This design was run with a modified .lib file in place of the original IHP SG13G2 PDK's. Gate delays, capacitances and power were changed (see the excerpt below), so these are not the results of the original IHP SG13G2. The PDK's .lef, .gds and wire RC files are unchanged.

==> src/rtl/fetch_stage_pkg.sv <==
// fetch_stage_pkg: shared constants and types for the IF stage.
//   NOP              - instruction word placed in IF/ID when it holds no instruction
//   RESET_PC_DEFAULT - default fetch address after reset
//   if_state_t       - fetch FSM state encoding
//   word_align()     - clears the byte-offset bits of an address
package fetch_stage_pkg;

  localparam logic [31:0] NOP              = 32'h0000_0000;
  localparam logic [31:0] RESET_PC_DEFAULT = 32'h0000_0000;

  typedef enum logic [1:0] {
    IF_FETCH = 2'b00,
    IF_WAIT  = 2'b01,
    IF_FULL  = 2'b10
  } if_state_t;

  function automatic logic [31:0] word_align(input logic [31:0] addr);
    return addr & 32'hFFFF_FFFC;
  endfunction

endpackage

==> src/rtl/fetch_stage_if_id_reg.sv <==
// if_id_reg: IF/ID pipeline register (valid, instruction, pc+4).
// Ports:
//   clock, reset       - clock, asynchronous active-low reset
//   flush, hold, load  - update controls, in that priority order; with none
//                        of them active the register takes a bubble
//   load_instr/pc4     - contents written when load wins
//   valid, instr, pc4  - registered outputs; instr is NOP whenever valid=0
module if_id_reg
  import fetch_stage_pkg::*;
(
  input  logic        clock,
  input  logic        reset,
  input  logic        flush,
  input  logic        hold,
  input  logic        load,
  input  logic [31:0] load_instr,
  input  logic [31:0] load_pc4,
  output logic        valid,
  output logic [31:0] instr,
  output logic [31:0] pc4
);

  always_ff @(posedge clock or negedge reset) begin
    if (!reset) begin
      valid <= 1'b0;
      instr <= NOP;
      pc4   <= 32'h0;
    end else if (flush) begin
      valid <= 1'b0;
      instr <= NOP;
      pc4   <= 32'h0;
    end else if (!hold) begin
      if (load) begin
        valid <= 1'b1;
        instr <= load_instr;
        pc4   <= load_pc4;
      end else begin
        valid <= 1'b0;
        instr <= NOP;
        pc4   <= 32'h0;
      end
    end
  end

endmodule

==> src/rtl/fetch_stage.sv <==
// fetch_stage: MIPS32 instruction-fetch stage. Owns the PC, keeps at most one
// request outstanding to instruction memory and feeds the IF/ID register.
// Ports:
//   clock, reset                 - clock, asynchronous active-low reset
//   stall                        - ID hazard unit: hold PC and IF/ID
//   branch_taken, branch_target  - one-cycle redirect pulse and its address
//   imem_req, imem_addr          - request (accepted in the same cycle)
//   imem_rvalid, imem_rdata      - response, at least one cycle later
//   pc                           - current fetch PC
//   if_id_valid/instr/pc4        - registered IF/ID contents
module fetch_stage
  import fetch_stage_pkg::*;
#(
  parameter logic [31:0] RESET_PC = RESET_PC_DEFAULT
) (
  input  logic        clock,
  input  logic        reset,
  input  logic        stall,
  input  logic        branch_taken,
  input  logic [31:0] branch_target,
  output logic        imem_req,
  output logic [31:0] imem_addr,
  input  logic        imem_rvalid,
  input  logic [31:0] imem_rdata,
  output logic [31:0] pc,
  output logic        if_id_valid,
  output logic [31:0] if_id_instr,
  output logic [31:0] if_id_pc4
);

  if_state_t   state_reg, state_next;
  logic [31:0] pc_reg, pc_next;
  logic        squash_reg, squash_next;
  logic [31:0] skid_reg, skid_next;

  logic        load;
  logic [31:0] load_instr;
  logic [31:0] pc_plus4;

  // Wraps modulo 2^32 by construction.
  assign pc_plus4 = pc_reg + 32'd4;

  always_ff @(posedge clock or negedge reset) begin
    if (!reset) begin
      state_reg  <= IF_FETCH;
      pc_reg     <= RESET_PC;
      squash_reg <= 1'b0;
      skid_reg   <= 32'h0;
    end else begin
      state_reg  <= state_next;
      pc_reg     <= pc_next;
      squash_reg <= squash_next;
      skid_reg   <= skid_next;
    end
  end

  always_comb begin
    state_next  = state_reg;
    pc_next     = pc_reg;
    squash_next = squash_reg;
    skid_next   = skid_reg;
    load        = 1'b0;
    load_instr  = skid_reg;

    case (state_reg)
      IF_FETCH: begin
        // Stall does not block the request; only delivery waits.
        state_next = IF_WAIT;
      end
      IF_WAIT: begin
        if (imem_rvalid) begin
          if (branch_taken || squash_reg) begin
            // Response belongs to a fetch that was redirected away.
            squash_next = 1'b0;
            state_next  = IF_FETCH;
          end else if (!stall) begin
            load       = 1'b1;
            load_instr = imem_rdata;
            pc_next    = pc_plus4;
            state_next = IF_FETCH;
          end else begin
            skid_next  = imem_rdata;
            state_next = IF_FULL;
          end
        end else if (branch_taken) begin
          // Keep waiting so the stale response is consumed, not mistaken
          // for the word at the new target.
          squash_next = 1'b1;
        end
      end
      IF_FULL: begin
        if (!stall) begin
          load       = 1'b1;
          pc_next    = pc_plus4;
          state_next = IF_FETCH;
        end
      end
      default: state_next = IF_FETCH;
    endcase

    // Redirect overrides every state except an unanswered WAIT.
    if (branch_taken) begin
      pc_next   = word_align(branch_target);
      skid_next = 32'h0;
      load      = 1'b0;
      if (state_reg != IF_WAIT || imem_rvalid) begin
        state_next = IF_FETCH;
      end
    end
  end

  // imem_req is gated by reset so nothing is requested while reset is held.
  assign imem_req  = reset && (state_reg == IF_FETCH);
  assign imem_addr = pc_reg;
  assign pc        = pc_reg;

  if_id_reg u_if_id (
    .clock      (clock),
    .reset      (reset),
    .flush      (branch_taken),
    .hold       (stall),
    .load       (load),
    .load_instr (load_instr),
    .load_pc4   (pc_plus4),
    .valid      (if_id_valid),
    .instr      (if_id_instr),
    .pc4        (if_id_pc4)
  );

endmodule

==> config.mk <==
export PLATFORM = ihp-sg13g2
export DESIGN_NAME = fetch_stage
export DESIGN_NICKNAME = d
export VERILOG_FILES = /design/src/rtl/fetch_stage_pkg.sv /design/src/rtl/fetch_stage_if_id_reg.sv /design/src/rtl/fetch_stage.sv
export SDC_FILE = /design/constraint.sdc
export NUM_CORES = 1
export LEC_CHECK = 0
export ABC_AREA = 1
export BUFFER_PORTS_ARGS = -buffer_cell sg13g2_buf_2
export CAP_MARGIN = 5
export CORE_MARGIN = 24
export CORE_UTILIZATION = 30
export CTS_BUF_LIST = sg13g2_buf_16
export CTS_CLUSTER_SIZE = 8
export DETAILED_ROUTE_END_ITERATION = 16
export LIB_FILES = /design/modified/sg13g2_stdcell_typ_1p20V_25C.lib
export PLACE_DENSITY = 0.56
export SETUP_SLACK_MARGIN = 0.5
export SLEW_MARGIN = 20
export SYNTH_ARGS = -nofsm -noshare
export SYNTH_HDL_FRONTEND = slang
export SYNTH_SLANG_ARGS = --single-unit
==> constraint.sdc <==
create_clock -name clock -period 1.7 [get_ports clock]
set_clock_uncertainty 0.15 [all_clocks]
set_input_delay 0.255 -clock clock [delete_from_list [all_inputs] [get_ports clock]]
set_output_delay 0.255 -clock clock [all_outputs]
set_load 0.05 [all_outputs]
==> ihp-sg13g2_excerpts/config.mk <==
# From ihp-sg13g2/config.mk (excerpt)
# A value set with ?= is a default, which the design's own settings replace.
export DONT_USE_CELLS += \
sg13g2_lgcp_1 \
sg13g2_sighold \
sg13g2_slgcp_1 \
sg13g2_dfrbp_2
export CORE_MARGIN ?= 17.5
export PLACE_DENSITY ?= 0.65
export MIN_ROUTING_LAYER    ?= Metal2
export MAX_ROUTING_LAYER    ?= Metal5
==> ihp-sg13g2_excerpts/tech.lef <==
# From ihp-sg13g2/lef/sg13g2_tech.lef (excerpt)
LAYER Metal1
  TYPE ROUTING ;
  DIRECTION HORIZONTAL ;
  PITCH 0.42 ;
  WIDTH 0.16 ;
END Metal1
LAYER Metal2
  TYPE ROUTING ;
  DIRECTION VERTICAL ;
  PITCH 0.48 ;
  WIDTH 0.20 ;
END Metal2
LAYER Metal3
  TYPE ROUTING ;
  DIRECTION HORIZONTAL ;
  PITCH 0.42 ;
  WIDTH 0.20 ;
END Metal3
LAYER Metal4
  TYPE ROUTING ;
  DIRECTION VERTICAL ;
  PITCH 0.48 ;
  WIDTH 0.20 ;
END Metal4
LAYER Metal5
  TYPE ROUTING ;
  DIRECTION HORIZONTAL ;
  PITCH 0.42 ;
  WIDTH 0.20 ;
END Metal5
# From ihp-sg13g2/lef/sg13g2_stdcell.lef (excerpt)
SITE CoreSite
  CLASS CORE ;
  SIZE 0.48 BY 3.78 ;
END CoreSite
==> ihp-sg13g2_excerpts/setRC.tcl <==
# From ihp-sg13g2/setRC.tcl (excerpt)
# Resistance in kohm and capacitance in pF, per um of wire. Final timing uses extracted values instead.
set_layer_rc -layer Metal2 -resistance 2.53519E-03 -capacitance 1.69121E-04
set_layer_rc -layer Metal3 -resistance 1.54329E-03 -capacitance 1.82832E-04
set_layer_rc -layer Metal4 -resistance 6.31424E-04 -capacitance 1.66454E-04
set_layer_rc -layer Metal5 -resistance 6.84051E-04 -capacitance 8.57431E-05
set_wire_rc -signal -resistance 2.07259E-03 -capacitance 1.73072E-04
set_wire_rc -clock -resistance 2.48603E-03 -capacitance 1.44812E-04
==> ihp-sg13g2_excerpts/modified/cells.lib <==
/* Modified .lib (not the original IHP SG13G2 values) */
/* Excerpt of the modified library that the flow read. Cells: for some kinds of gate, the type with
   the most total area after synthesis of run 1. It also covers part of the worst setup path after
   layout of run 1. Delay tables are given for some arcs of that path, cut to the rows and columns
   near its slews and loads. The other tables are samples, cut to their first index points. Other
   cells, attributes and tables are omitted. */
/* /design/modified/sg13g2_stdcell_typ_1p20V_25C.lib (modified) */
library (sg13g2_stdcell_typ_1p20V_25C) {
  delay_model : table_lookup;
  capacitive_load_unit (1,pf);
  leakage_power_unit : "1pW";
  time_unit : "1ns";
  voltage_unit : "1V";
  nom_voltage : 1.2;
  power_lut_template (POWER_7x7ds1) {
    variable_1 : input_transition_time;
    variable_2 : total_output_net_capacitance;
  }
  lu_table_template (TIMING_DELAY_7x7ds1) {
    variable_1 : input_net_transition;
    variable_2 : total_output_net_capacitance;
  }
  power_lut_template (passive_POWER_7x1ds1) {
    variable_1 : input_transition_time;
  }
  cell (sg13g2_a21oi_1) {
    area : 9.072;
    cell_leakage_power : 161.413;
    pin (Y) {
      direction : "output";
      function : "!((A1*A2)+B1)";
      timing () {
        related_pin : "A1";
        timing_sense : negative_unate;
        timing_type : combinational;
        cell_rise (TIMING_DELAY_7x7ds1) {
          index_1 ("0.0186, 0.0966, 0.174");
          index_2 ("0.001, 0.0234, 0.039");
          values ( \
            "0.0440956, 0.167981, 0.252612", \
            "0.0682889, 0.198492, 0.283522", \
            "0.0815324, 0.224145, 0.310256" \
          );
        }
      }
    }
    pin (A1) {
      direction : "input";
      capacitance : 0.0029235;
    }
    pin (A2) {
      direction : "input";
      capacitance : 0.00295801;
    }
    pin (B1) {
      direction : "input";
      capacitance : 0.00279194;
    }
  }
  cell (sg13g2_and3_1) {
    area : 12.7008;
    cell_leakage_power : 218.526;
    pin (X) {
      direction : "output";
      function : "(A*B*C)";
      timing () {
        related_pin : "A";
        timing_sense : positive_unate;
        timing_type : combinational;
        cell_rise (TIMING_DELAY_7x7ds1) {
          index_1 ("0.0186, 0.0966");
          index_2 ("0.001, 0.0234, 0.039");
          values ( \
            "0.0881024, 0.162198, 0.205282", \
            "0.119266, 0.193862, 0.237228" \
          );
        }
      }
    }
    pin (A) {
      direction : "input";
      capacitance : 0.00213;
    }
    pin (B) {
      direction : "input";
      capacitance : 0.0021121;
    }
    pin (C) {
      direction : "input";
      capacitance : 0.00211888;
    }
  }
  cell (sg13g2_buf_1) {
    area : 7.2576;
    cell_leakage_power : 152.237;
    pin (X) {
      direction : "output";
      function : "A";
      timing () {
        related_pin : "A";
        timing_sense : positive_unate;
        timing_type : combinational;
        cell_rise (TIMING_DELAY_7x7ds1) {
          index_1 ("0.0186, 0.0966");
          index_2 ("0.001, 0.0234");
          values ( \
            "0.057653, 0.133765", \
            "0.0962502, 0.173104" \
          );
        }
      }
    }
    pin (A) {
      direction : "input";
      capacitance : 0.002535;
    }
  }
  cell (sg13g2_dfrbpq_1) {
    area : 48.9888;
    cell_leakage_power : 1133.35;
    pin (Q) {
      direction : "output";
      function : "IQ";
    }
    pin (CLK) {
      direction : "input";
      capacitance : 0.00271429;
      internal_power () {
        rise_power (passive_POWER_7x1ds1) {
          index_1 ("0.0186, 0.0966");
          values ( \
            "0.013698, 0.013219" \
          );
        }
      }
    }
    pin (D) {
      direction : "input";
      capacitance : 0.00139123;
    }
    pin (RESET_B) {
      direction : "input";
      capacitance : 0.00498493;
    }
    ff (IQ,IQN) {
      clear : "RESET_B'";
      clocked_on : "CLK";
      next_state : "D";
    }
  }
  cell (sg13g2_dfrbpq_2) {
    area : 50.8032;
    pin (Q) {
      direction : "output";
      function : "IQ";
      timing () {
        related_pin : "CLK";
        timing_sense : non_unate;
        timing_type : rising_edge;
        cell_rise (TIMING_DELAY_7x7ds1) {
          index_1 ("0.0186, 0.0966");
          index_2 ("0.001, 0.0468");
          values ( \
            "0.147382, 0.210536", \
            "0.180425, 0.243571" \
          );
        }
      }
    }
    pin (CLK) {
      direction : "input";
      capacitance : 0.00272348;
    }
    pin (D) {
      direction : "input";
      capacitance : 0.00139481;
    }
    pin (RESET_B) {
      direction : "input";
      capacitance : 0.00502811;
    }
    ff (IQ,IQN) {
      clear : "RESET_B'";
      clocked_on : "CLK";
      next_state : "D";
    }
  }
  cell (sg13g2_inv_1) {
    area : 5.4432;
    cell_leakage_power : 74.9738;
    pin (Y) {
      direction : "output";
      function : "!(A)";
    }
    pin (A) {
      direction : "input";
      capacitance : 0.00338359;
    }
  }
  cell (sg13g2_inv_2) {
    area : 7.2576;
    pin (Y) {
      direction : "output";
      function : "!(A)";
      timing () {
        related_pin : "A";
        timing_sense : negative_unate;
        timing_type : combinational;
        cell_fall (TIMING_DELAY_7x7ds1) {
          index_1 ("0.0186, 0.0966, 0.174");
          index_2 ("0.001, 0.0468");
          values ( \
            "0.0190331, 0.0788336", \
            "0.0376399, 0.128974", \
            "0.0472584, 0.166309" \
          );
        }
      }
    }
    pin (A) {
      direction : "input";
      capacitance : 0.00669636;
    }
  }
  cell (sg13g2_nand2_1) {
    area : 7.2576;
    cell_leakage_power : 189.302;
    pin (Y) {
      direction : "output";
      function : "!(A*B)";
      internal_power () {
        related_pin : "B";
        rise_power (POWER_7x7ds1) {
          index_1 ("0.0186, 0.0966, 0.174");
          index_2 ("0.001, 0.0234, 0.039");
          values ( \
            "0.00153452, 0.00165058, 0.00163117", \
            "0.00141451, 0.0015435, 0.00154758", \
            "0.00150603, 0.00149498, 0.00152418" \
          );
        }
      }
    }
    pin (A) {
      direction : "input";
      capacitance : 0.00271277;
    }
    pin (B) {
      direction : "input";
      capacitance : 0.00279943;
    }
  }
  cell (sg13g2_nand2b_2) {
    area : 14.5152;
    pin (Y) {
      direction : "output";
      function : "!(!A_N*B)";
      timing () {
        related_pin : "B";
        timing_sense : negative_unate;
        timing_type : combinational;
        cell_rise (TIMING_DELAY_7x7ds1) {
          index_1 ("0.0966, 0.174, 0.3294");
          index_2 ("0.001, 0.0468");
          values ( \
            "0.0328664, 0.109847", \
            "0.0404833, 0.138383", \
            "0.049561, 0.182854" \
          );
        }
      }
    }
    pin (A_N) {
      direction : "input";
      capacitance : 0.0020677;
    }
    pin (B) {
      direction : "input";
      capacitance : 0.00527872;
    }
  }
  cell (sg13g2_nor2_1) {
    area : 7.2576;
    cell_leakage_power : 163.359;
    pin (Y) {
      direction : "output";
      function : "!(A+B)";
    }
    pin (A) {
      direction : "input";
      capacitance : 0.00316231;
    }
    pin (B) {
      direction : "input";
      capacitance : 0.00303582;
    }
  }
  cell (sg13g2_nor2b_2) {
    area : 12.7008;
    pin (Y) {
      direction : "output";
      function : "!(A+!B_N)";
      timing () {
        related_pin : "A";
        timing_sense : negative_unate;
        timing_type : combinational;
        cell_rise (TIMING_DELAY_7x7ds1) {
          index_1 ("0.0966, 0.174");
          index_2 ("0.001, 0.0468");
          values ( \
            "0.0446356, 0.175951", \
            "0.0536818, 0.205165" \
          );
        }
      }
    }
    pin (A) {
      direction : "input";
      capacitance : 0.00589852;
    }
    pin (B_N) {
      direction : "input";
      capacitance : 0.00278769;
    }
  }
  cell (sg13g2_nor3_2) {
    area : 16.3296;
    pin (Y) {
      direction : "output";
      function : "!(A+B+C)";
      timing () {
        related_pin : "A";
        timing_sense : negative_unate;
        timing_type : combinational;
        cell_rise (TIMING_DELAY_7x7ds1) {
          index_1 ("0.0186, 0.0966");
          index_2 ("0.001, 0.0468");
          values ( \
            "0.0607437, 0.238826", \
            "0.0825546, 0.262628" \
          );
        }
      }
      timing () {
        related_pin : "C";
        timing_sense : negative_unate;
        timing_type : combinational;
        cell_rise (TIMING_DELAY_7x7ds1) {
          index_1 ("0.0966, 0.174");
          index_2 ("0.001, 0.0468");
          values ( \
            "0.0604888, 0.24607", \
            "0.0728983, 0.2727" \
          );
        }
      }
    }
    pin (A) {
      direction : "input";
      capacitance : 0.00599008;
    }
    pin (B) {
      direction : "input";
      capacitance : 0.00598187;
    }
    pin (C) {
      direction : "input";
      capacitance : 0.00579472;
    }
  }
  cell (sg13g2_o21ai_1) {
    area : 9.072;
    cell_leakage_power : 222.886;
    pin (Y) {
      direction : "output";
      function : "!((A1+A2)*B1)";
      timing () {
        related_pin : "A1";
        timing_sense : negative_unate;
        timing_type : combinational;
        cell_rise (TIMING_DELAY_7x7ds1) {
          index_1 ("0.0186, 0.0966, 0.174");
          index_2 ("0.001, 0.0234");
          values ( \
            "0.0494627, 0.165484", \
            "0.0705577, 0.189464", \
            "0.0842742, 0.209986" \
          );
        }
      }
      internal_power () {
        related_pin : "B1";
        rise_power (POWER_7x7ds1) {
          index_1 ("0.0186, 0.0966, 0.174");
          index_2 ("0.001, 0.0234, 0.039");
          values ( \
            "0.00200232, 0.00260952, 0.00260051", \
            "0.00182099, 0.00233046, 0.00237654", \
            "0.0019963, 0.00215943, 0.00232065" \
          );
        }
      }
    }
    pin (A1) {
      direction : "input";
      capacitance : 0.00316926;
    }
    pin (A2) {
      direction : "input";
      capacitance : 0.00314016;
    }
    pin (B1) {
      direction : "input";
      capacitance : 0.00301705;
    }
  }
  cell (sg13g2_tielo) {
    area : 7.2576;
    cell_leakage_power : 76.9378;
    pin (L_LO) {
      direction : "output";
      function : "0";
    }
  }
}
The following results are with the modified .lib, not the original.
# Word-level counts from Yosys, hierarchy flattened
# Index checks and enable logic that the tools add are counted.
[totals] regBits=132 word_cells=64 input_bits=69
[classes] muxes=37 n_reduce_logical=11 eq_ne=8 add_sub_neg=1
[ops] operator="$mux 32" n=18
[ops] operator="$pmux 32 s2" n=1
[ops] operator="$add 32x3->32 const B" n=1
[ops] operator="$mux 2" n=6
[ops] operator="$mux 1" n=10
[ops] operator="$ne 2x1->1 const B" n=3
[ops] operator="$ne 3x3->1 const B" n=2
[ops] operator="$pmux 2 s3" n=1
[ops] operator="$reduce_and 3->1" n=2
[ops] operator="$reduce_bool 2->1" n=3
[ops] operator="$reduce_and 4->1" n=1
[ops] operator="$reduce_bool 3->1" n=1
[ops] operator="$eq 2x1->1 const B" n=1
[ops] operator="$eq 2x2->1 const B" n=1
[ops] operator="$logic_not 2->1" n=1
[ops] operator="$logic_or 1x1->1" n=2
[ops] operator="$ne 2x2->1 const B" n=1
[ops] operator="$pmux 1 s2" n=1
[ops] operator="$logic_and 1x1->1" n=1

# Longest topological paths before layout
# Gate-level depths: netlist of run 1.
[depth] ltp_word=8 depth_mapped=14

# Hierarchy
# A second synthesis of run 1 with hierarchy kept.
[unflattened] hier_cells=797 area_unflattened_um2=12241.6
[modules_own_cells] module="fetch_stage" area_each_um2=6787.5 n_inst=1 cells_per_inst=506
[modules_own_cells] module="if_id_reg" area_each_um2=5454.1 n_inst=1 cells_per_inst=291

# Least setup slack after synthesis of run 1
# Ideal clock, no wire load.
[synth_timing] path_type="reg2reg" from="register pc_reg[5], in the netlist imem_addr[5]" to="register pc_reg[31], in the netlist imem_addr[31]" period_less_slack_ns=1.980 arrival_ns=1.727 setup_time_ns=0.103 path_stages_with_launch=15 t_required_ns=1.447 slack_ns=-0.280 cell_sequence="dfrbpq_1 > inv_1 > nor3_2 > nand4_1 > nor3_2 > nand4_1 > nor3_2 > nand4_1 > nor2b_2 > nand4_1 > nor3_2 > nand3_1 > nand2b_2 > nand3_1 > nand2_1"
[synth_via] elab_chain_len=6
[synth_lines] element="start, declared" line_no="fetch_stage.sv:32" text="logic [31:0] pc_reg, pc_next;"
[synth_lines] element="start signal, assigned" line_no="fetch_stage.sv:51" text="pc_reg <= pc_next;"
[synth_lines] element="$add 32x3->32 *" line_no="fetch_stage.sv:41" text="assign pc_plus4 = pc_reg + 32'd4;"
[synth_lines] element="$mux 32 *" line_no="fetch_stage.sv:76, fetch_stage.sv:92"
[synth_lines] element="$mux 32" line_no="fetch_stage.sv:72" text="if (branch_taken || squash_reg) begin"
[synth_lines] element="$mux 32" line_no="fetch_stage.sv:71" text="if (imem_rvalid) begin"
[synth_lines] element="$pmux 32 s2 *" line_no="fetch_stage.sv:65" text="case (state_reg)"
[synth_lines] element="$mux 32 *" line_no="fetch_stage.sv:102" text="if (branch_taken) begin"
# Every way passes the cells marked *; elsewhere a longest branch is shown, timed or not. The select of a mux whose other input is x is not followed.
# A chain may end at the register's enable or synchronous reset.

# Final worst setup path of run 1
[layout_timing] from="register pc_reg[4], in the netlist imem_addr[4]" to="register pc_reg[31], in the netlist imem_addr[31]"
# Same word-level chain as after synthesis.

# The excerpt's cells in the synthesized netlist of run 1
[synth_cell_usage] cell_type="dfrbpq_1" n=128 total_area_um2=6270.6
[synth_cell_usage] cell_type="nand2_1" n=186 total_area_um2=1349.9
[synth_cell_usage] cell_type="o21ai_1" n=127 total_area_um2=1152.1
[synth_cell_usage] cell_type="inv_1" n=93 total_area_um2=506.2
[synth_cell_usage] cell_type="buf_1" n=67 total_area_um2=486.3
[synth_cell_usage] cell_type="nor2_1" n=16 total_area_um2=116.1
[synth_cell_usage] cell_type="a21oi_1" n=9 total_area_um2=81.6
[synth_cell_usage] cell_type="nor3_2" n=4 total_area_um2=65.3
[synth_cell_usage] cell_type="and3_1" n=2 total_area_um2=25.4
[synth_cell_usage] cell_type="nand2b_2" n=1 total_area_um2=14.5
[synth_cell_usage] cell_type="nor2b_2" n=1 total_area_um2=12.7
[synth_cell_usage] cell_type="inv_2" n=1 total_area_um2=7.3
[synth_cell_usage] cell_type="tielo" n=1 total_area_um2=7.3
[synth_cell_usage] cell_type="types not in the excerpt (10)" n=80 total_area_um2=774.6
[synth_cell_usage] cell_type="all cells" n=716 total_area_um2=10870.0

# Worst setup path after layout of run 1, arc by arc
# Extracted parasitics: loads include the wires, and delays are computed at the effective capacitance, not at the whole load.
[layout_launch] path_type="reg2reg" launch_clk_at_ns=0.3514
[layout_arcs] cell_type="dfrbpq_2" pins="CLK to Q" edge_in_out="rise to rise" wire_delay_in_ns=0.0000 in_slew_ns=0.0220 output_load_pF=0.0116 arc_delay_ns=0.1634 t_out_ns=0.5148
[layout_arcs] cell_type="inv_2" pins="A to Y" edge_in_out="rise to fall" wire_delay_in_ns=0.0001 in_slew_ns=0.0329 output_load_pF=0.0102 arc_delay_ns=0.0356 t_out_ns=0.5504
[layout_arcs] cell_type="nor3_2" pins="A to Y" edge_in_out="fall to rise" wire_delay_in_ns=0.0000 in_slew_ns=0.0255 output_load_pF=0.0084 arc_delay_ns=0.0913 t_out_ns=0.6418
[layout_arcs] cell_type="nand4_1" pins="A to Y" edge_in_out="rise to fall" wire_delay_in_ns=0.0001 in_slew_ns=0.0764 output_load_pF=0.0130 arc_delay_ns=0.1492 t_out_ns=0.7910
[layout_arcs] cell_type="nor3_2" pins="C to Y" edge_in_out="fall to rise" wire_delay_in_ns=0.0002 in_slew_ns=0.1491 output_load_pF=0.0141 arc_delay_ns=0.1246 t_out_ns=0.9158
[layout_arcs] cell_type="nand4_1" pins="A to Y" edge_in_out="rise to fall" wire_delay_in_ns=0.0002 in_slew_ns=0.1170 output_load_pF=0.0121 arc_delay_ns=0.1548 t_out_ns=1.0709
[layout_arcs] cell_type="nor3_2" pins="C to Y" edge_in_out="fall to rise" wire_delay_in_ns=0.0001 in_slew_ns=0.1446 output_load_pF=0.0074 arc_delay_ns=0.0954 t_out_ns=1.1664
[layout_arcs] cell_type="nand4_1" pins="A to Y" edge_in_out="rise to fall" wire_delay_in_ns=0.0001 in_slew_ns=0.0858 output_load_pF=0.0113 arc_delay_ns=0.1402 t_out_ns=1.3067
[layout_arcs] cell_type="nor2b_2" pins="A to Y" edge_in_out="fall to rise" wire_delay_in_ns=0.0002 in_slew_ns=0.1351 output_load_pF=0.0133 arc_delay_ns=0.0870 t_out_ns=1.3938
[layout_arcs] cell_type="nand4_1" pins="A to Y" edge_in_out="rise to fall" wire_delay_in_ns=0.0002 in_slew_ns=0.0754 output_load_pF=0.0109 arc_delay_ns=0.1342 t_out_ns=1.5283
[layout_arcs] cell_type="nor3_2" pins="C to Y" edge_in_out="fall to rise" wire_delay_in_ns=0.0001 in_slew_ns=0.1311 output_load_pF=0.0325 arc_delay_ns=0.1976 t_out_ns=1.7260
[layout_arcs] cell_type="nand3_1" pins="A to Y" edge_in_out="rise to fall" wire_delay_in_ns=0.0009 in_slew_ns=0.2077 output_load_pF=0.0100 arc_delay_ns=0.1362 t_out_ns=1.8631
[layout_arcs] cell_type="nand2b_2" pins="B to Y" edge_in_out="fall to rise" wire_delay_in_ns=0.0001 in_slew_ns=0.1096 output_load_pF=0.0032 arc_delay_ns=0.0380 t_out_ns=1.9012
[layout_arcs] cell_type="nand3_1" pins="A to Y" edge_in_out="rise to fall" wire_delay_in_ns=0.0000 in_slew_ns=0.0293 output_load_pF=0.0063 arc_delay_ns=0.0680 t_out_ns=1.9692
[layout_arcs] cell_type="nand2_1" pins="A to Y" edge_in_out="fall to rise" wire_delay_in_ns=0.0000 in_slew_ns=0.0638 output_load_pF=0.0022 arc_delay_ns=0.0332 t_out_ns=2.0024
[layout_path_end] arrival_ns=2.0024 t_required_ns=1.7968 slack_ns=-0.2056

The following results are with the modified .lib, not the original.
==> impl_metrics.tcl, run 1 <==
set metrics [dict create \
    io-pin-count 199 \
    fmax_mhz 525 \
    core_area_mm2 0.0352 \
    startpoint_type "flip-flop" \
    clock_latency_ns 0.35 \
    pre_cts_slack_ns -0.193 \
    peakVddDrop_mv 12.4 \
    startpoint "imem_addr[4]$_DFFE_PN0P_" \
    cts_buffers 49 \
    intPower_uw 10400 \
    grt_max_degree 17 \
    std_cell_rows 49 \
    final_common_cell "nand2_1" \
    maxCapViolCount 0 \
    switchingPower_uw 2260 \
    clkTransAtPathRegs_ns 0.02 \
    reg2reg_depth 14 \
    arrival_ns 2.00 \
    drt_first_pass_iters 6 \
    ant_nets 0 \
    cp-end-kind "flip-flop" \
    portBuffers 190 \
    route.detailed.drc 0 \
    status "finished, violations left" \
    wl_per_cell_um 27.9 \
    setup_ws_ns -0.206 \
    rsz0062_at_grt "yes" \
    setup_violations 20 \
    grt_pass1_wl_um 44700 \
    r2r_end "imem_addr[31]$_DFFE_PN0P_" \
    timing.final.crit_share_pct 112 \
    leakage_uw 1.77 \
    max_slew_margin_pct 88.7 \
    cp-endpoint "imem_addr[31]$_DFFE_PN0P_" \
    wl_um 30700 \
    start_util_pct 30.9 \
    p_per_area_mw_per_mm2 691 \
    grt_pass1_vias 6111 \
    pwr-share-seq_pct 42.7 \
    hold_path.class "primary input to flip-flop" \
    comb_power_share_pct 11.1 \
    avgSynthCellArea_um2 15.2 \
    cts_max_level 5 \
    chipHeight_um 238 \
    overflow 0 \
    finalHoldViolCount 0 \
    drv_fanout 1 \
    num_vias 5756 \
    synthesis.area_mm2 0.0109 \
    p_sw_share_pct 17.8 \
    routabilityCongestion 0.594 \
    final_nets 1167 \
    cts-root-buf "buf_16" \
    insertedDiodeCount 0 \
    fin_crit_ns 1.91 \
    maxSlewViolCount 0 \
    layout-drive-gt1-share_pct 33.5 \
    fill_cells 1902 \
    area_delta_synth_final_pct 68.7 \
    worstPathRequired_ns 1.80 \
    drt_iter0_markers 183 \
    ff2ff_setup_slack_ns -0.21 \
    viasPerCell 5.25 \
    final_area_mm2 0.0183 \
    power_frac_clock_pct 46.2 \
    synth_cell_types 23 \
    ys_seq_area_share_pct 57.7 \
    die-area_mm2 0.0568 \
    die_w_um 238 \
    grt_antenna_before_repair 0 \
    layout_common_cells "nand2_1, buf_2, o21ai_1" \
    seq_area_mm2 0.00630 \
    multi_input_area_mm2 0.00367 \
    clkSinkCount 128 \
    synth_seq_cells 128 \
    setup.worst_path.class "flip-flop to flip-flop" \
    worst_pin_slew_ns 0.283 \
    r2r_start "imem_addr[4]$_DFFE_PN0P_" \
    finish.utilization_pct 52.1 \
    cts_tree "done" \
    cp_max_fo 6 \
    violations "fanout limit, setup timing" \
    track_usage_pct 6.90 \
    yosys_warnings 1 \
    total_power_uw 12700 \
    hpwl_um 22300 \
    clockBufferDepth 3 \
    synthCells 716 \
    dpl_cell_area_mm2 0.0130 \
    taps 0 \
]
[stage by stage]
| stage | setup TNS (ns) | cells | hold slack [ns] |
|---|---|---|---|
| final | -3.08 | 1097 | 0.0486 |
| after global routing | -6.28 | 1097 | 0.0390 |
| after CTS | -2.28 | 1086 | 0.0301 |
| after detailed placement | -1.89 | 946 | 0.0861 |
| after global placement | -1.63 | 946 | 0.0845 |
| after floorplan | -1.86 | 721 | 0.0750 |
[per-layer routing]
layer   vias up  wire (µm)  track usage [%]
Metal2     2583      16000             16.0
Metal5        -          0                0
Metal1     3120          -                -
Metal3       53      14300             11.9
Metal4        0        345           0.0906
[critical path, cell delays in order (launching register included)]
cell      delay (ns)
dfrbpq_2        0.16
inv_2           0.04
nor3_2          0.09
nand4_1         0.15
nor3_2          0.12
nand4_1         0.15
nor3_2          0.10
nand4_1         0.14
nor2b_2         0.09
nand4_1         0.13
nor3_2          0.20
nand3_1         0.14
nand2b_2        0.04
nand3_1         0.07
nand2_1         0.03
[timing repair]
action	CTS	global route
gates resized for setup	147	116
setup buffers	27	11
endpoints found under the setup margin	162	173
hold buffers	63	0
gates cloned	0	0
hold endpoints to repair	94	0
pin swaps	8	16
[power by group through the flow]
stage               sequential (µW)  combinational [µW]  clock [µW]
global route                   5420                1510        6040
finish                         5410                1410        5850
global placement               5400                 928           0
detailed placement             5400                 930           0
CTS                            5390                1240        5890
floorplan                      5550                 437           0
[cell usage after synthesis (all sizes together)]
master  number  area share [%]
a21o         1            0.12
a21oi        9            0.75
a22oi        3            0.30
and3         2            0.23
buf         68             4.7
dfrbpq     128              58
inv         94             4.7
nand2      188              13
nand2b      13             1.1
nand3       50             4.2
nand3b       3            0.35
nand4        5            0.50
nor2        17             1.2
nor2b        3            0.28
nor3         4            0.60
o21ai      127              11
tielo        1           0.067
[logic make-up after synthesis]
logic type | after synthesis | synth area share [%]
compound gates | 140 | 11.8
other cells | 1 | 0.0668
buf+inv | 162 | 9.41
flops | 128 | 57.7
simple gates | 285 | 21.1
[how the worst min path moves through the flow]
stage / start / end / slack (ns) / cells past startpoint
floorplan: skid_reg[25]$_DFFE_PN0P_ / skid_reg[25]$_DFFE_PN0P_ / 0.08 / 2
global placement: skid_reg[9]$_DFFE_PN0P_ / skid_reg[9]$_DFFE_PN0P_ / 0.08 / 2
detailed placement: u_if_id.instr[21]$_DFFE_PN0P_ / u_if_id.instr[21]$_DFFE_PN0P_ / 0.09 / 2
CTS: imem_rvalid / state_reg[1]$_DFF_PN0_ / 0.03 / 4
global route: imem_rvalid / state_reg[1]$_DFF_PN0_ / 0.04 / 4
finish: imem_rvalid / state_reg[1]$_DFF_PN0_ / 0.05 / 4
[cell type report]
type | instances | area share, %
sequential | 128 | 34.4
timing repair buffer | 394 | 30.2
multi-input combinational | 425 | 20.0
clock buffer | 49 | 12.1
inverter | 94 | 3.02
tie | 6 | 0.237
clock inverter | 1 | 0.0297
Note: power is estimated with default switching activity, not from simulation.
==> run 2: changes to the inputs <==
- CELL_PAD_IN_SITES_DETAIL_PLACEMENT: not set -> 1
- CELL_PAD_IN_SITES_GLOBAL_PLACEMENT: not set -> 1
- PLACE_DENSITY: 0.56 -> not set
- PLACE_DENSITY_LB_ADDON: not set -> 0.1
The following results are with the modified .lib, not the original.
==> run 2 against run 1 <==
Compared with the run above:
- the run still ends with fanout limit, setup timing unresolved
- combinational power is 3% lower
- critical path type unchanged
- maximum frequency is 2.8% lower
- clock power hardly changed
- power is 0.23% lower
- clock-buffer cell count stayed put
- highest routed layer unchanged
- wire length is 3.9% higher
- global-route usage is 0.24 points higher
==> impl_metrics.tcl, run 2 (synthesis gave the netlist of run 1 again) <==
set metrics [dict create \
    status "finished, violations left" \
    violations "fanout limit, setup timing" \
    die_w_um 238 \
    route.detailed.drc 0 \
    clkSinkCount 128 \
    clkTransAtPathRegs_ns 0.02 \
    drv_fanout 1 \
    insertedDiodeCount 0 \
    num_vias 5840 \
    setup_violations 24 \
    maxSlewViolCount 0 \
    hold_path.class "flip-flop to flip-flop" \
    leakage_uw 1.66 \
    clockBufferDepth 3 \
    wl_um 31800 \
    fin_crit_ns 1.96 \
    grt_pass1_wl_um 46600 \
    wl_per_cell_um 29.2 \
    setup_ws_ns -0.260 \
    drt_iter0_markers 226 \
    cts_tree "done" \
    die-area_mm2 0.0568 \
    layout-drive-gt1-share_pct 34.2 \
    fmax_mhz 510 \
    start_util_pct 30.9 \
    core_area_mm2 0.0352 \
    chipHeight_um 238 \
    fill_cells 2259 \
    area_delta_synth_final_pct 66.2 \
    routed-wl-metal3_um 13600 \
    wl_metal4_um 253 \
    grt_pass1_vias 6415 \
    cts-root-buf "buf_16" \
    portBuffers 190 \
    final_common_cell "nand2_1" \
    track_usage_pct 7.13 \
    grt_antenna_before_repair 0 \
    worstPathCellList "inv_4 > nor3_2 > nand4_1 > nor3_2 > nand4_1 > nor3_2 > nand4_1 > nor2b_2 > nand4_1 > nor3_2 > buf_1 > a21oi_1 > o21ai_1 > nand2_1" \
    maxCapViolCount 0 \
    rsz0062_at_grt "yes" \
    top_layer "Metal4" \
    io-pin-count 199 \
    taps 0 \
    grt_max_degree 17 \
    worstPathRequired_ns 1.80 \
    layout_common_cells "nand2_1, buf_2, o21ai_1" \
    p_per_area_mw_per_mm2 699 \
    timing.final.crit_share_pct 115 \
    max_stage_delay_ns 0.22 \
    total_power_uw 12600 \
    ff2ff_setup_slack_ns -0.26 \
    hp-start "u_if_id.instr[15]$_DFFE_PN0P_" \
    peakVddDrop_mv 12.3 \
    crit_path_top_delay_cell "nor3_2" \
    ant_nets 0 \
    r2r_start "imem_addr[4]$_DFFE_PN0P_" \
    startpoint_type "flip-flop" \
    max_slew_margin_pct 88.8 \
    hold_depth 2 \
    cts_buffers 49 \
    finalHoldViolCount 0 \
    setup.worst_path.class "flip-flop to flip-flop" \
    pre_cts_slack_ns -0.258 \
    reg2reg_depth 14 \
    cp_max_fo 6 \
    cp-end-kind "flip-flop" \
    cts_max_level 5 \
    final_nets 1160 \
    clock_latency_ns 0.35 \
    worst_pin_slew_ns 0.280 \
    hpwl_um 23800 \
    hold_end "u_if_id.instr[15]$_DFFE_PN0P_" \
    arrival_ns 2.06 \
    r2r_end "imem_addr[29]$_DFFE_PN0P_" \
    routabilityCongestion 0.567 \
    std_cell_rows 49 \
    viasPerCell 5.35 \
    overflow 0 \
    drt_first_pass_iters 4 \
    wl_metal2_um 18000 \
]
==> run 2: final cells by class <==
| type | instances | area [µm²] | share of cell area [%] |
|---|---|---|---|
| flip-flops and latches | 128 | 6310 | 34.9 |
| repair buffers | 387 | 5220 | 28.9 |
| clock inverters | 2 | 10.9 | 0.0602 |
| tie cells | 6 | 43.5 | 0.241 |
| inverters | 94 | 559 | 3.09 |
| multi-input cells | 425 | 3710 | 20.5 |
| clock buffers | 49 | 2220 | 12.3 |
==> run 2: layer usage <==
layer | vias up | global-route usage [%]
Metal5 | - | 0
Metal4 | 0 | 0
Metal3 | 39 | 11.3
Metal2 | 2692 | 17.9
Metal1 | 3109 | -
==> run 2: worst max-delay path, delay by kind of cell, from the launching register on <==
kind            cells  cell delay, ns
compound gates      2            0.11
simple gates       10            1.23
flops               1            0.18
buf+inv             2            0.18
==> run 2: worst max path at each step <==
stage,to,startpoint,slack (ns),cells after the start
2_1_floorplan,imem_addr[31]$_DFFE_PN0P_,imem_addr[3]$_DFFE_PN0P_,-0.19,14
4_1_cts,u_if_id.pc4[31]$_DFFE_PN0P_,imem_addr[4]$_DFFE_PN0P_,-0.25,14
3_5_place_dp,imem_addr[31]$_DFFE_PN0P_,imem_addr[4]$_DFFE_PN0P_,-0.26,14
6_report,imem_addr[29]$_DFFE_PN0P_,imem_addr[4]$_DFFE_PN0P_,-0.26,14
5_1_grt,u_if_id.pc4[31]$_DFFE_PN0P_,imem_addr[4]$_DFFE_PN0P_,-0.43,14
3_3_place_gp,imem_addr[31]$_DFFE_PN0P_,imem_addr[4]$_DFFE_PN0P_,-0.19,14
==> run 2: stage by stage <==
stage / TNS (ns) / utilization [%] / hold slack [ns] / cell area (µm²) / std cells
2_1_floorplan: -1.86 / - / 0.0750 / 11100 / 721
4_1_cts: -3.64 / 47.0 / 0.0301 / 16600 / 1062
6_report: -3.78 / 51.3 / 0.0933 / 18100 / 1091
3_5_place_dp: -2.84 / 36.6 / 0.0871 / 12900 / 939
5_1_grt: -8.07 / 51.3 / 0.109 / 18100 / 1091
3_3_place_gp: -1.83 / 36.6 / 0.0842 / 12900 / 939
==> run 2: timing repair <==
action | 4_1_cts | 5_1_grt
setup buffers | 9 | 29
pin swaps | 6 | 25
hold buffers | 63 | 0
hold endpoints to repair | 93 | 0
endpoints found under the setup margin | 173 | 185
resized for setup | 62 | 200
==> run 2: power by group <==
part,switching (µW),internal [µW]
combinational,720,645
sequential,100,5310
clock,1450,4420
==> run 3: changes to the inputs <==
- CORE_MARGIN: 24 -> not set
The following results are with the modified .lib, not the original.
==> run 3 against run 2 <==
Compared with the run above:
- the run still ends with fanout limit, setup timing unresolved
- sequential power barely moved
- first-iteration DRC count rose by 26%
- clock power barely moved
- clock-buffer cell count did not move
- critical path type unchanged
- largest cell class unchanged
- highest routed layer unchanged
==> impl_metrics.tcl, run 3 (synthesis gave the netlist of run 1 again) <==
set metrics [dict create \
    status "finished, violations left" \
    violations "fanout limit, setup timing" \
    core_area_mm2 0.0352 \
    layout-drive-gt1-share_pct 37.1 \
    dpl_cell_area_mm2 0.0130 \
    clock_latency_ns 0.35 \
    setup_ws_ns -0.253 \
    cts_tree "done" \
    die-area_mm2 0.0508 \
    rsz0062_at_grt "yes" \
    p_per_area_mw_per_mm2 688 \
    fin_crit_ns 1.95 \
    start_util_pct 30.9 \
    routabilityCongestion 0.518 \
    arrival_ns 2.05 \
    hold_path.class "primary input to asynchronous set/reset pin" \
    grt_util_metal2_pct 20.8 \
    cts_buffers 49 \
    std_cell_rows 49 \
    grt_use_metal3_pct 12.3 \
    routed-wl-metal3_um 13400 \
    grt_pass1_wl_um 46600 \
    dp.cells 937 \
    holdWs_ns 0.0392 \
    peakVddDrop_mv 21.8 \
    cts_max_level 5 \
    wl_metal4_um 308 \
    worst_pin_slew_ns 0.275 \
    final_nets 1172 \
    overflow 0 \
    grt_antenna_before_repair 0 \
    clkSinkCount 128 \
    worstPathRequired_ns 1.80 \
    finalHoldViolCount 0 \
    leakage_uw 1.63 \
    viasPerCell 5.39 \
    clockBufferDepth 3 \
    hpwl_um 23300 \
    chipHeight_um 225 \
    cp_max_fo 6 \
    cts-root-buf "buf_16" \
    final_common_cell "nand2_1" \
    timing.final.crit_share_pct 115 \
    max_slew_margin_pct 89.0 \
    layout_common_cells "nand2_1, buf_2, o21ai_1" \
    grt_max_degree 17 \
    taps 0 \
    clkTransAtPathRegs_ns 0.02 \
    setup_violations 22 \
    final_cells 1101 \
    setup.worst_path.class "flip-flop to flip-flop" \
    final_area_mm2 0.0185 \
    drv_fanout 1 \
    insertedDiodeCount 0 \
    num_vias 5934 \
    maxCapViolCount 0 \
    die_w_um 225 \
    wl_per_cell_um 29.1 \
    drt_iter0_markers 285 \
    track_usage_pct 8.05 \
    grtUsagemetal4_pct 0.0430 \
    maxSlewViolCount 0 \
    route.detailed.drc 0 \
    final.setup.tns_ns -3.80 \
    io-pin-count 199 \
    fmax_mhz 512 \
    wl_um 32000 \
    ant_nets 0 \
    startpoint_type "flip-flop" \
    portBuffers 190 \
    grt_pass1_vias 6373 \
    cp-end-kind "flip-flop" \
    busiest_layer "Metal2" \
    drt_first_pass_iters 4 \
    fill_cells 2249 \
    wl_metal2_um 18300 \
    area_delta_synth_final_pct 70.4 \
]
[run 3: cell types whose count changed in the layout (fill, tap and decap cells not counted), moves of 6 or more]
cell and delta:
nand2_2 -6, inv_1 -9, nand2_1 +6, buf_8 +22, buf_1 -17, buf_4 -6, buf_2 +12
[run 3: where the power goes]
part | switching [µW] | internal (µW) | total, µW
combinational | 738 | 699 | 1440
clock | 1480 | 4420 | 5900
sequential | 103 | 5310 | 5410
total | 2320 | 10400 | 12700
[run 3: per-layer routing]
layer,vias to the layer above,share of wire [%]
Metal1,3124,-
Metal2,2760,57
Metal3,50,42
Metal4,0,0.96
Metal5,-,0
[run 3: worst paths after layout]
path	from	endpoint	slack, ns	cells past startpoint
setup / recovery	imem_addr[4]$_DFFE_PN0P_	imem_addr[31]$_DFFE_PN0P_	-0.25	15
hold / removal	reset	state_reg[1]$_DFF_PN0_	0.04	1
setup reg to reg	imem_addr[4]$_DFFE_PN0P_	imem_addr[31]$_DFFE_PN0P_	-0.25	15
hold reg to reg	u_if_id.instr[29]$_DFFE_PN0P_	u_if_id.instr[29]$_DFFE_PN0P_	0.09	2
max in group asynchronous	reset	u_if_id.pc4[24]$_DFFE_PN0P_	0.78	4
min in group clock	branch_taken	state_reg[0]$_DFF_PN0_	0.09	4
[run 3: per-stage QoR]
stage | utilization [%] | total power (µW) | worst slack [ns]
after floorplan | - | 5980 | -0.187
final | 52.6 | 12700 | -0.253
after global placement | 37.0 | 6350 | -0.191
after global routing | 52.6 | 13100 | -0.444
after CTS | 49.6 | 12600 | -0.233
after detailed placement | 37.0 | 6360 | -0.237
[run 3: cell type report]
| cell class | count | area (µm²) | area share [%] |
|---|---|---|---|
| clock buffers | 49 | 2220 | 12.0 |
| flip-flops and latches | 128 | 6310 | 34.1 |
| inverters | 94 | 590 | 3.18 |
| repair buffers | 399 | 5650 | 30.5 |
| multi-input cells | 425 | 3710 | 20.0 |
| tie cells | 6 | 43.5 | 0.235 |
[run 3: repair_timing]
item	4_1_cts	5_1_grt
pin swaps	13	33
setup buffers	17	34
cloned	0	0
hold endpoints to repair	94	0
endpoints found under the setup margin	169	172
hold buffers	64	0
gates resized for setup	162	123
[run 3: worst max-delay path: stages, from the launching register on]
cell	delay [ns]
dfrbpq_2	0.18
inv_4	0.03
nor3_2	0.08
nand4_1	0.16
nor3_2	0.13
nand4_1	0.17
nor3_2	0.11
nand4_1	0.13
nor2b_2	0.07
nand4_1	0.14
nor3_2	0.12
buf_8	0.13
nand3_1	0.09
nand2b_2	0.04
nand3_1	0.08
nand2_1	0.04
